File: config.mk
export PLATFORM = ihp-sg13g2
export DESIGN_NAME = load_store_unit
export DESIGN_NICKNAME = d
export VERILOG_FILES = /design/src/rtl/load_store_unit.sv
export SDC_FILE = /design/constraint.sdc
export NUM_CORES = 1
export LEC_CHECK = 0
export ABC_AREA = 0
export BUFFER_PORTS_ARGS = -buffer_cell sg13g2_buf_2
export CORE_MARGIN = 22
export CORE_UTILIZATION = 50
export CTS_BUF_LIST = sg13g2_buf_4
export DETAILED_ROUTE_END_ITERATION = 6
export PLACE_DENSITY = 0.83
export SLEW_MARGIN = 20
export SYNTH_ARGS = -nofsm -noshare
export SYNTH_HDL_FRONTEND = slang
export SYNTH_SLANG_ARGS = --single-unit
export TNS_END_PERCENT = 20
File: constraint.sdc
create_clock -name clk -period 2.32 [get_ports clk]
set_input_delay 0.464 -clock clk [delete_from_list [all_inputs] [get_ports clk]]
set_output_delay 0.464 -clock clk [all_outputs]
set_load 0.03 [all_outputs]
File: src/rtl/load_store_unit.sv
// RV32I load/store unit: one outstanding request, sequenced IDLE/ISSUE/WAIT/RESP.
// Define LSU_RVFI_EN to add the rvfi_mem_* retirement trace outputs.
module load_store_unit (
  input  logic        clk,
  input  logic        rst_n,
  input  logic        req_valid,
  output logic        req_ready,
  input  logic        req_load,
  input  logic        req_store,
  input  logic [2:0]  req_funct3,
  input  logic [31:0] req_addr,
  input  logic [31:0] req_wdata,
  output logic        resp_valid,
  output logic [31:0] resp_data,
  output logic        resp_err,
  output logic [29:0] mem_addr,
  output logic        mem_read,
  output logic        mem_write,
  output logic [31:0] mem_wdata,
  output logic [3:0]  mem_wstrb,
  input  logic [31:0] mem_rdata
`ifdef LSU_RVFI_EN
  ,
  output logic [31:0] rvfi_mem_addr,
  output logic [3:0]  rvfi_mem_rmask,
  output logic [3:0]  rvfi_mem_wmask,
  output logic [31:0] rvfi_mem_rdata,
  output logic [31:0] rvfi_mem_wdata
`endif
);

  localparam logic [1:0] ST_IDLE  = 2'd0;
  localparam logic [1:0] ST_ISSUE = 2'd1;
  localparam logic [1:0] ST_WAIT  = 2'd2;
  localparam logic [1:0] ST_RESP  = 2'd3;

  function automatic logic req_illegal(input logic ld, input logic st,
                                       input logic [2:0] f3, input logic [1:0] off);
    logic bad;
    bad = 1'b0;
    if (ld == st) begin
      bad = 1'b1;
    end else begin
      case (f3)
        3'd0:    bad = 1'b0;
        3'd1:    bad = off[0];
        3'd2:    bad = (off != 2'd0);
        3'd4:    bad = st;
        3'd5:    bad = st | off[0];
        default: bad = 1'b1;
      endcase
    end
    return bad;
  endfunction

  function automatic logic [3:0] lane_mask(input logic [1:0] size, input logic [1:0] off);
    logic [3:0] m;
    case (size)
      2'd0:    m = 4'b0001 << off;
      2'd1:    m = 4'b0011 << off;
      2'd2:    m = 4'b1111;
      default: m = 4'b0000;
    endcase
    return m;
  endfunction

  function automatic logic [31:0] load_extend(input logic [2:0] f3, input logic [31:0] word,
                                              input logic [1:0] off);
    logic [31:0] sh;
    logic [31:0] r;
    sh = word >> {off, 3'b000};
    case (f3)
      3'd0:    r = {{24{sh[7]}}, sh[7:0]};
      3'd1:    r = {{16{sh[15]}}, sh[15:0]};
      3'd2:    r = sh;
      3'd4:    r = {24'd0, sh[7:0]};
      3'd5:    r = {16'd0, sh[15:0]};
      default: r = 32'd0;
    endcase
    return r;
  endfunction

  logic [1:0]  state_q, state_d;
  logic        load_q, load_d;
  logic [2:0]  funct3_q, funct3_d;
  logic [1:0]  off_q, off_d;
  logic        mem_read_q, mem_read_d, mem_write_q, mem_write_d;
  logic [29:0] mem_addr_q, mem_addr_d;
  logic [31:0] mem_wdata_q, mem_wdata_d;
  logic [3:0]  mem_wstrb_q, mem_wstrb_d;
  logic        resp_valid_q, resp_valid_d, resp_err_q, resp_err_d;
  logic [31:0] resp_data_q, resp_data_d;
`ifdef LSU_RVFI_EN
  logic [31:0] req_addr_q, req_addr_d;
  logic [31:0] rvfi_addr_q, rvfi_addr_d, rvfi_rdata_q, rvfi_rdata_d, rvfi_wdata_q, rvfi_wdata_d;
  logic [3:0]  rvfi_rmask_q, rvfi_rmask_d, rvfi_wmask_q, rvfi_wmask_d;
`endif

  // Next-state and output computation; memory strobes and resp_valid are single-cycle pulses.
  always_comb begin
    state_d      = state_q;
    load_d       = load_q;
    funct3_d     = funct3_q;
    off_d        = off_q;
    mem_read_d   = 1'b0;
    mem_write_d  = 1'b0;
    mem_addr_d   = 30'd0;
    mem_wdata_d  = 32'd0;
    mem_wstrb_d  = 4'd0;
    resp_valid_d = 1'b0;
    resp_err_d   = 1'b0;
    resp_data_d  = resp_data_q;
`ifdef LSU_RVFI_EN
    req_addr_d   = req_addr_q;
    rvfi_addr_d  = 32'd0;
    rvfi_rdata_d = 32'd0;
    rvfi_wdata_d = 32'd0;
    rvfi_rmask_d = 4'd0;
    rvfi_wmask_d = 4'd0;
`endif
    case (state_q)
      ST_IDLE: begin
        if (req_valid) begin
          load_d   = req_load;
          funct3_d = req_funct3;
          off_d    = req_addr[1:0];
`ifdef LSU_RVFI_EN
          req_addr_d = req_addr;
`endif
          if (req_illegal(req_load, req_store, req_funct3, req_addr[1:0])) begin
            state_d      = ST_RESP;
            resp_valid_d = 1'b1;
            resp_err_d   = 1'b1;
            resp_data_d  = 32'd0;
          end else begin
            state_d     = ST_ISSUE;
            mem_read_d  = req_load;
            mem_write_d = req_store;
            mem_addr_d  = req_addr[31:2];
            if (req_store) begin
              mem_wstrb_d = lane_mask(req_funct3[1:0], req_addr[1:0]);
              mem_wdata_d = req_wdata << {req_addr[1:0], 3'b000};
            end else begin
              mem_wstrb_d = 4'd0;
              mem_wdata_d = 32'd0;
            end
          end
        end else begin
          state_d = ST_IDLE;
        end
      end
      ST_ISSUE: begin
        if (load_q) begin
          state_d = ST_WAIT;
        end else begin
          state_d      = ST_RESP;
          resp_valid_d = 1'b1;
          resp_data_d  = 32'd0;
`ifdef LSU_RVFI_EN
          rvfi_addr_d  = req_addr_q;
          rvfi_wmask_d = mem_wstrb_q;
          rvfi_wdata_d = mem_wdata_q;
`endif
        end
      end
      ST_WAIT: begin
        state_d      = ST_RESP;
        resp_valid_d = 1'b1;
        resp_data_d  = load_extend(funct3_q, mem_rdata, off_q);
`ifdef LSU_RVFI_EN
        rvfi_addr_d  = req_addr_q;
        rvfi_rmask_d = lane_mask(funct3_q[1:0], off_q);
        rvfi_rdata_d = mem_rdata;
`endif
      end
      ST_RESP: state_d = ST_IDLE;
      default: state_d = ST_IDLE;
    endcase
  end

  // State and output registers.
  always_ff @(posedge clk or negedge rst_n) begin
    if (!rst_n) begin
      state_q      <= ST_IDLE;
      load_q       <= 1'b0;
      funct3_q     <= 3'd0;
      off_q        <= 2'd0;
      mem_read_q   <= 1'b0;
      mem_write_q  <= 1'b0;
      mem_addr_q   <= 30'd0;
      mem_wdata_q  <= 32'd0;
      mem_wstrb_q  <= 4'd0;
      resp_valid_q <= 1'b0;
      resp_err_q   <= 1'b0;
      resp_data_q  <= 32'd0;
`ifdef LSU_RVFI_EN
      req_addr_q   <= 32'd0;
      rvfi_addr_q  <= 32'd0;
      rvfi_rdata_q <= 32'd0;
      rvfi_wdata_q <= 32'd0;
      rvfi_rmask_q <= 4'd0;
      rvfi_wmask_q <= 4'd0;
`endif
    end else begin
      state_q      <= state_d;
      load_q       <= load_d;
      funct3_q     <= funct3_d;
      off_q        <= off_d;
      mem_read_q   <= mem_read_d;
      mem_write_q  <= mem_write_d;
      mem_addr_q   <= mem_addr_d;
      mem_wdata_q  <= mem_wdata_d;
      mem_wstrb_q  <= mem_wstrb_d;
      resp_valid_q <= resp_valid_d;
      resp_err_q   <= resp_err_d;
      resp_data_q  <= resp_data_d;
`ifdef LSU_RVFI_EN
      req_addr_q   <= req_addr_d;
      rvfi_addr_q  <= rvfi_addr_d;
      rvfi_rdata_q <= rvfi_rdata_d;
      rvfi_wdata_q <= rvfi_wdata_d;
      rvfi_rmask_q <= rvfi_rmask_d;
      rvfi_wmask_q <= rvfi_wmask_d;
`endif
    end
  end

  assign req_ready  = (state_q == ST_IDLE);
  assign resp_valid = resp_valid_q;
  assign resp_err   = resp_err_q;
  assign resp_data  = resp_data_q;
  assign mem_read   = mem_read_q;
  assign mem_write  = mem_write_q;
  assign mem_addr   = mem_addr_q;
  assign mem_wdata  = mem_wdata_q;
  assign mem_wstrb  = mem_wstrb_q;
`ifdef LSU_RVFI_EN
  assign rvfi_mem_addr  = rvfi_addr_q;
  assign rvfi_mem_rmask = rvfi_rmask_q;
  assign rvfi_mem_wmask = rvfi_wmask_q;
  assign rvfi_mem_rdata = rvfi_rdata_q;
  assign rvfi_mem_wdata = rvfi_wdata_q;
`endif

endmodule
==> impl_metrics.tcl, run 1 <==
set metrics [dict create \
    hold_path_depth 2 \
    initial_core_util 0.5088 \
    critical_path_class "input port to register" \
    leakage_nw 474.5 \
    coreArea_mm2 0.01778 \
    switching_share 0.2823 \
    ys_seq_area_frac 0.5957 \
    critPathRequiredTime_ns 2.47 \
    cts.sinks 110 \
    detailedRoute.firstIterationViolations 196 \
    drv_cap 0 \
    nets 832 \
    fin_area_mm2 0.01125 \
    cp-startpoint "req_funct3[0]" \
    grt_pass1_wl_um 31630 \
    skew_ns 0.006530 \
    pwr-share-comb 0.297 \
    rsz0062_at_grt "false" \
    nFillCells 902 \
    cts_max_path_buffers 2 \
    post-dp-hpwl_um 18180 \
    synthXorXnorAreaFrac 0.001605 \
    synthSimpleGateAreaFrac 0.1490 \
    gp_congestion 0.6110 \
    synth.distinct_cells 27 \
    max_slew_margin 0.8597 \
    synthCells 479 \
    path_cells "buf_2, or4_1, and2_1, or4_1, buf_1, buf_1, buf_1, nor3_1" \
    reg2reg_slack_ns 0.80 \
    cp-start-kind "input port" \
    muxShareOfSynthArea 0.07662 \
    cts_resized 0 \
    synth_comb_area_leader "simple AND/OR/NAND/NOR gates" \
    groute.usage.overall 0.08980 \
    p_seq_frac 0.584 \
    cp.arrival_ns 1.67 \
    ys_warn_count 1 \
    rows 35 \
    r2r_start "state_q[1]" \
    ioPinCount 207 \
    power_density_mw_per_mm2 487.6 \
    whs_ns 0.2940 \
    timing.rr.end "mem_wdata[28]" \
    hp-class "register to register" \
    vias_per_cell 5.687 \
    num_vias 4140 \
    antenna_found_initial 0 \
    taps 0 \
    tritoncts "built" \
    cts_max_level 4 \
    firstDrtPassIters 5 \
    final_cells 728 \
    die_w_um 178.5 \
    clk_pin_slew_ns 0.05 \
    numCtsBuffers 17 \
    syn_area_per_cell_um2 18.89 \
    p_switching_w 0.001549 \
    end_kind "register" \
    max_stage_delay_ns 0.22 \
    violations "fanout limit" \
    ctsHoldBuffers 0 \
    worstHoldStart "load_q" \
    grt_pass1_vias 4378 \
    setup_violations 0 \
    ys_seq_elements 110 \
    syn2layout_area_growth_pct 24.39 \
    r2r_cells 7 \
    drv_fanout 1 \
    drive_gt1_frac 0.3118 \
    grt.overflow.total 0 \
    clkLatencyLatePin_ns 0.28 \
    drc 0 \
    critPathMaxFanout 8 \
    vdd_drop_max_v 0.006016 \
    status "finished with violations" \
    port_buffers 206 \
    slew_violations 0 \
    wl_per_cell_um 29.56 \
    synth_nets 583 \
    routed_wl_um 21520 \
    fmax_mhz 656.1 \
    die_h_um 178.5 \
    grt_max_degree 17 \
    root_buffer "buf_4" \
    cts_setup_buffers 0 \
    clkPwrFrac 0.118 \
    min_period_ns 1.524 \
    hold_viol 0 \
    finalCritPeriodShare 0.6570 \
    synth-compound-area-share 0.1232 \
    place_inst 709 \
    cp_slowest_cell "or4_1" \
    cp_common_cell "buf_1" \
    postRouteAntennaNets 0 \
    place_area_mm2 0.01100 \
    p_int_w 0.003937 \
    syn_area_mm2 0.009047 \
    total_power_w 0.005487 \
    antennaDiodeCount 0 \
    holdPathEnd "load_q" \
    finalSetupTns_ns 0 \
    tightestPinTransition_ns 0.3519 \
    die_area_mm2 0.03187 \
]
==> Yosys cell counts, drive strengths merged <==
| master | n | share of area |
|---|---|---|
| inv | 25 | 0.015 |
| nor3 | 12 | 0.013 |
| nand2 | 32 | 0.026 |
| buf | 35 | 0.039 |
| nor2b | 8 | 0.0080 |
| nand3 | 1 | 0.0010 |
| mux4 | 2 | 0.0084 |
| a21o | 4 | 0.0056 |
| dfrbpq | 110 | 0.60 |
| or3 | 2 | 0.0028 |
| nor2 | 36 | 0.029 |
| mux2 | 34 | 0.068 |
| nand2b | 2 | 0.0020 |
| a221oi | 1 | 0.0016 |
| or2 | 3 | 0.0030 |
| or4 | 2 | 0.0032 |
| and2 | 59 | 0.059 |
| o21ai | 38 | 0.038 |
| xnor2 | 1 | 0.0016 |
| nor4 | 1 | 0.0024 |
| a21oi | 40 | 0.041 |
| a22oi | 31 | 0.037 |
==> power groups by stage <==
stage,registers (W),clock network (W),logic [W]
finish,0.00321,0.000649,0.00163
global route,0.00323,0.000739,0.00177
CTS,0.00321,0.000674,0.00164
floorplan,0.00345,0,0.000892
global placement,0.00323,0,0.00158
detailed placement,0.00325,0,0.00163
==> per-layer routing <==
layer	routed length, um	GRT usage
Metal5	0	0
Metal4	395	0
Metal3	9923	0.1491
Metal2	11200	0.2180
==> kinds of logic (layout without fill, tap and decap cells) <==
kind of cell           after synthesis  in the layout
AO/OA/AOI/OAI                      114            114
XOR/XNOR                             1              1
buffers and inverters               60            309
flip-flops                         110            110
multiplexers                        36             36
AND/OR/NAND/NOR                    158            158
==> stage by stage <==
step                utilization  setup WS, ns
finish                   0.6329        0.7957
global route             0.6329        0.6611
CTS                      0.6329        0.7980
detailed placement       0.6184        0.5184
global placement         0.6184        0.5478
floorplan                     -        0.8530
==> registers in the layout, summed over array words and instances, names as in the netlist <==
signal      flops
funct3_q        3
load_q          1
mem_addr       30
mem_read        1
mem_wdata      32
mem_write       1
mem_wstrb       4
off_q           2
resp_data      32
resp_err        1
resp_valid      1
state_q         2
==> worst max-delay path, delay by kind of cell <==
kind,cells,cell delay (ns)
AND/OR/NAND/NOR,4,0.65
buffers and inverters,4,0.55
==> layout make-up <==
| cell class | instances | area, um^2 | share of cell area |
|---|---|---|---|
| Sequential cell | 110 | 5389 | 0.4789 |
| Multi-Input combinational cell | 309 | 3172 | 0.2818 |
| Timing Repair Buffer | 265 | 2299 | 0.2043 |
| Clock buffer | 17 | 246.8 | 0.02193 |
| Inverter | 25 | 136.1 | 0.01209 |
| Clock inverter | 2 | 10.89 | 0.0009674 |
==> cell usage in the layout, fill, tap and decap left out, drive strengths merged, types with 12 or more instances in the layout <==
cell type / n
inv: 27
o21ai: 38
nor3: 12
a22oi: 31
a21oi: 40
mux2: 34
nor2: 36
nand2: 32
and2: 59
buf: 282
dfrbpq: 110
==> how the worst max path moves through the flow <==
stage	depth (start not counted)	to	slack (ns)
floorplan	8	resp_data[22]	0.85
global placement	8	resp_data[5]	0.55
detailed placement	8	resp_data[22]	0.52
CTS	7	mem_wdata[28]	0.80
global route	7	mem_wdata[28]	0.66
finish	8	mem_wdata[28]	0.80
No activity file was read; power rests on OpenSTA's default activity.
==> run 2, diff against run 1 <==
ABC_AREA = 1   (was 0)
PLACE_DENSITY = 0.81   (was 0.83)
clock period = 1.5 ns   (was 2.32 ns; I/O delays follow)
==> impl_metrics.tcl, run 2 <==
set metrics [dict create \
    ys_seq_area_frac 0.5405 \
    r2r_start "off_q[0]" \
    syn_area_per_cell_um2 15.34 \
    r2r_cells 8 \
    syn2layout_area_growth_pct 22.15 \
    netlist_top_cells_count "nand2_1, dfrbpq_1, nand3_1" \
    rows 37 \
    die_area_mm2 0.03430 \
    antenna_found_initial 0 \
    synth_top_area_share 0.5405 \
    grt_pass1_wl_um 33420 \
    yosysMostFrequentCell "nand2_1" \
    initial_core_util 0.5051 \
    firstDrtPassIters 5 \
    max_slew_margin 0.8445 \
    cp.arrival_ns 1.38 \
    hold_viol 0 \
    die_w_um 185.2 \
    skew_ns 0.008633 \
    final_common_cell "buf_2" \
    leakage_nw 529.2 \
    cp_slowest_cell "dfrbpq_1" \
    grt_pass1_vias 4951 \
    cp-startpoint "off_q[0]" \
    synthTopCellsByArea "dfrbpq_1, nand2_1, nand3_1, nand2b_1, a21oi_1" \
    critical_path_buf_inv_count 3 \
    clkLatencyLatePin_ns 0.29 \
    ioPinCount 207 \
    numCtsBuffers 17 \
    setup_violations 0 \
    finalCritPeriodShare 0.8038 \
    num_vias 4978 \
    cts_resized 0 \
    path_cells "buf_1, buf_1, buf_1, a21oi_1, nand2_1, nand3_1, nand2_1, nand2_1" \
    drv_cap 0 \
    critPathMaxFanout 7 \
    cts_max_path_buffers 2 \
    rsz0062_at_grt "false" \
    cts.sinks 110 \
    tritoncts "built" \
    taps 0 \
    routed_wl_um 22480 \
    vdd_drop_max_v 0.01792 \
    wl_metal4_um 468 \
    tightestPinTransition_ns 0.3898 \
    crit_path_end "resp_data[18]" \
    post-dp-hpwl_um 18890 \
    final_cell_mix "buf_2, nand2_1, dfrbpq_1" \
    ys_warn_count 1 \
    wl_per_cell_um 24.59 \
    critical-path-top-delay-family "buffers and inverters" \
    root_buffer "buf_4" \
    reg2reg_slack_ns 0.29 \
    detailedRoute.firstIterationViolations 242 \
    end_kind "register" \
    finalSetupTns_ns 0 \
    groute.usage.overall 0.08665 \
    synthCells 650 \
    postRouteAntennaNets 0 \
    crit_cells 8 \
    synth.distinct_cells 24 \
    slew_violations 0 \
    place_area_mm2 0.01192 \
    wl_metal3_um 9774 \
    synth_nets 754 \
    violations "fanout limit" \
    die_h_um 185.2 \
    fmax_mhz 829.4 \
    cts_setup_buffers 0 \
    nFillCells 1097 \
    ctsHoldBuffers 0 \
    ys_seq_elements 110 \
    cp-start-kind "register" \
    syn_area_mm2 0.009970 \
    drv_fanout 1 \
    antennaDiodeCount 0 \
    critical_path_class "register to register" \
    critPathRequiredTime_ns 1.67 \
    synth_top_cell_by_area "dfrbpq_1" \
    port_buffers 206 \
    timing.rr.end "resp_data[18]" \
    fin_area_mm2 0.01218 \
    coreArea_mm2 0.01974 \
    drive_gt1_frac 0.2735 \
    nets 1018 \
    vias_per_cell 5.446 \
    wl_metal2_um 12230 \
    drc 0 \
    synthFlopType "dfrbpq_1" \
    hp-class "input port to register" \
    grt_max_degree 17 \
    gp_congestion 0.5869 \
    grt.overflow.total 0 \
    min_period_ns 1.206 \
    clk_pin_slew_ns 0.05 \
    status "finished with violations" \
    max_stage_delay_ns 0.26 \
    highest_layer "Metal4" \
    cts_max_level 4 \
    power_density_mw_per_mm2 697.7 \
]
run 2: stage by stage:
step | cells | power, W | utilization | hold slack [ns] | setup WS, ns
6_report | 914 | 0.008496 | 0.6170 | 0.1606 | 0.2943
5_1_grt | 914 | 0.008924 | 0.6170 | 0.1207 | 0.2103
4_1_cts | 914 | 0.008537 | 0.6170 | 0.1378 | 0.3131
3_5_place_dp | 895 | 0.007548 | 0.6040 | 0.2773 | 0.2043
3_3_place_gp | 895 | 0.007504 | 0.6040 | 0.2763 | 0.2556
2_1_floorplan | 650 | 0.006836 | - | 0.2805 | 0.4336
run 2: worst min path at each step:
| stage | start | end | slack [ns] | depth (start not counted) |
|---|---|---|---|---|
| 5_1_grt | req_addr[20] | mem_addr[18] | 0.12 | 3 |
| 2_1_floorplan | load_q | load_q | 0.28 | 2 |
| 6_report | req_addr[11] | mem_addr[9] | 0.16 | 3 |
| 3_5_place_dp | resp_data[28] | resp_data[28] | 0.28 | 2 |
| 3_3_place_gp | resp_data[24] | resp_data[24] | 0.28 | 2 |
| 4_1_cts | req_addr[12] | mem_addr[10] | 0.14 | 3 |
run 2: report_power, final:
| group | internal [W] | total, W | switching (W) |
|---|---|---|---|
| Combinational | 0.000899 | 0.00262 | 0.00172 |
| Sequential | 0.00468 | 0.00487 | 0.000195 |
| Clock | 0.000419 | 0.000997 | 0.000578 |
| Total | 0.00600 | 0.00850 | 0.00250 |
run 2: area by class of cell:
class,count,area [um^2],area share
sequential,110,5389,0.4425
multi-input combinational,429,3661,0.3007
inverter,64,364.7,0.02995
timing repair buffer,292,2506,0.2058
clock buffer,17,246.8,0.02026
clock inverter,2,10.89,0.0008939
run 2: per-layer routing:
layer | up-vias | GRT usage
Metal1 | 2692 | -
Metal2 | 2202 | 0.2270
Metal3 | 84 | 0.1309
Metal4 | 0 | 0
Metal5 | - | 0
run 2: logic make-up (layout without fill, tap and decap cells):
logic type             after synthesis  count (layout)  synth area share
AOI/OAI and AO/OA                   80              80           0.07533
buffers and inverters              111             375           0.09227
DFF                                110             110            0.5405
and+or+nand+nor                    349             349            0.2919
run 2: worst register-to-register path, stage by stage, from the launching register on:
cell,delay [ns]
dfrbpq_1,0.26
buf_1,0.17
buf_1,0.16
buf_1,0.13
a21oi_1,0.11
nand2_1,0.06
nand3_1,0.09
nand2_1,0.06
nand2_1,0.05
==> run 3, diff against run 2 <==
ABC_AREA = 0   (was 1)
CORE_UTILIZATION = 46   (was 50)
PLACE_DENSITY = 0.8   (was 0.81)
clock period = 1 ns   (was 1.5 ns; I/O delays follow)
==> impl_metrics.tcl, run 3 (synthesized netlist as in run 1, its figures left out) <==
set metrics [dict create \
    status "finished with violations" \
    violations "fanout limit, setup timing" \
    timing.rr.end "resp_data[5]" \
    nFillCells 899 \
    drv_cap 0 \
    cp-start-kind "register" \
    critPathMaxFanout 8 \
    die_w_um 184.2 \
    nets 890 \
    final_common_cell "buf_2" \
    grt_max_degree 17 \
    firstDrtPassIters 4 \
    wl_per_cell_um 29.95 \
    antenna_found_initial 0 \
    grt_use_metal3 0.1496 \
    final_util 0.6598 \
    postRouteAntennaNets 0 \
    p_seq_frac 0.529 \
    reg2reg_slack_ns -0.06 \
    whs_ns 0.04880 \
    root_buffer "buf_4" \
    detailedRoute.firstIterationViolations 242 \
    ioPinCount 207 \
    slew_violations 0 \
    coreArea_mm2 0.01901 \
    grt_pass1_vias 4594 \
    drive_gt1_frac 0.4135 \
    hold_viol 0 \
    taps 0 \
    cts_max_level 4 \
    holdPathEnd "mem_addr[1]" \
    port_buffers 206 \
    finalCritPeriodShare 1.062 \
    fin_area_mm2 0.01254 \
    initial_core_util 0.4759 \
    leakage_nw 506.2 \
    ctsHoldBuffers 0 \
    p_int_w 0.01012 \
    drv_fanout 1 \
    end_kind "register" \
    power_density_mw_per_mm2 1123 \
    drc 0 \
    num_vias 4408 \
    busiest_layer "Metal2" \
    place_area_mm2 0.01172 \
    worstHoldStart "req_addr[3]" \
    post-dp-hpwl_um 19250 \
    tritoncts "built" \
    dpl_worst_slack_ns -0.3946 \
    critical_path_class "register to register" \
    clkLatencyLatePin_ns 0.30 \
    r2r_start "state_q[1]" \
    grt.metal2_usage 0.2180 \
    final_cell_mix "buf_2, dfrbpq_1, buf_1" \
    antennaDiodeCount 0 \
    syn2layout_area_growth_pct 38.63 \
    tightestPinTransition_ns 0.2713 \
    p_switching_w 0.003964 \
    grt_pass1_wl_um 33930 \
    cts.sinks 110 \
    layout_setup_ws_ns -0.06170 \
    fmax_mhz 941.9 \
    grt.overflow.total 0 \
    die_area_mm2 0.03394 \
    hp-class "input port to register" \
    gr-usage-metal4 0 \
    rsz0062_at_grt "true" \
    gp_congestion 0.6133 \
    cts_max_path_buffers 2 \
    vias_per_cell 5.608 \
    clk_pin_slew_ns 0.06 \
    vdd_drop_max_v 0.03755 \
    critPathRequiredTime_ns 1.18 \
    die_h_um 184.2 \
    rows 36 \
    setup_violations 55 \
    switching_share 0.2814 \
    pwr-share-comb 0.362 \
    numCtsBuffers 17 \
    hold_path_depth 2 \
    cp.arrival_ns 1.24 \
    groute.usage.overall 0.09000 \
    r2r_cells 8 \
    skew_ns 0.008570 \
    min_period_ns 1.062 \
    max_slew_margin 0.8918 \
    finalSetupTns_ns -1.437 \
    routed_wl_um 23540 \
    clkPwrFrac 0.109 \
]
## run 3: changes by cell type in the layout (fill, tap and decap cells not counted), moves of 8 or more
cell,delta
a22oi_1,+28
and2_1,+58
buf_1,-21
buf_2,+14
buf_4,+8
buf_8,+25
inv_1,-35
mux2_1,+34
nand2_1,-148
nand2_2,+10
nand2b_1,-38
nand3_1,-61
nor3_1,-35
## run 3: worst max-delay path by stage
| stage | start | endpoint | slack (ns) | cells after the start |
|---|---|---|---|---|
| after detailed placement | req_addr[1] | mem_wdata[18] | -0.39 | 7 |
| after global placement | req_addr[1] | mem_wdata[17] | -0.34 | 7 |
| final | state_q[1] | resp_data[5] | -0.06 | 8 |
| after global routing | state_q[1] | resp_data[2] | -0.12 | 8 |
| after CTS | state_q[1] | resp_data[5] | -0.05 | 8 |
| after floorplan | req_addr[1] | mem_wdata[0] | -0.17 | 7 |
## run 3: metal layers
| layer | vias to the layer above | wire (um) | part of all wire |
|---|---|---|---|
| Metal1 | 2327 | - | - |
| Metal3 | 77 | 10670 | 0.45 |
| Metal4 | 2 | 388 | 0.016 |
| Metal5 | - | 2 | 0.000085 |
| Metal2 | 2002 | 12490 | 0.53 |
## run 3: worst max-delay path, stage by stage, from the launching register on
cell and delay, ns:
dfrbpq_2 0.21, buf_8 0.08, o21ai_1 0.09, nand2b_1 0.08, a21o_2 0.18, buf_8 0.10
buf_16 0.08, a22oi_1 0.09, inv_1 0.05
## run 3: final cells by class
class | instances | area (um^2) | share of cell area
timing repair buffer | 323 | 3413 | 0.2721
inverter | 25 | 137.9 | 0.01100
clock buffer | 17 | 246.8 | 0.01968
clock inverter | 2 | 10.89 | 0.0008681
multi-input combinational | 309 | 3335 | 0.2659
sequential | 110 | 5398 | 0.4304
## run 3: what timing repair did
item / CTS / global route
pin swaps: 22 / 29
setup buffers: 7 / 3
setup endpoints to repair: 91 / 98
gates resized for setup: 29 / 46
## run 3: per-stage QoR
step                      total power (W)  std cells
after CTS                         0.01385        783
after detailed placement          0.01190        757
final                             0.01409        786
after global routing              0.01467        786
after floorplan                   0.01011        479
after global placement            0.01175        756
## run 3: power groups by stage
stage,Combinational (W),Sequential [W],Clock [W]
CTS,0.00485,0.00742,0.00159
detailed placement,0.00440,0.00750,0
floorplan,0.00210,0.00801,0
global route,0.00543,0.00750,0.00174
finish,0.00510,0.00745,0.00154
global placement,0.00427,0.00748,0
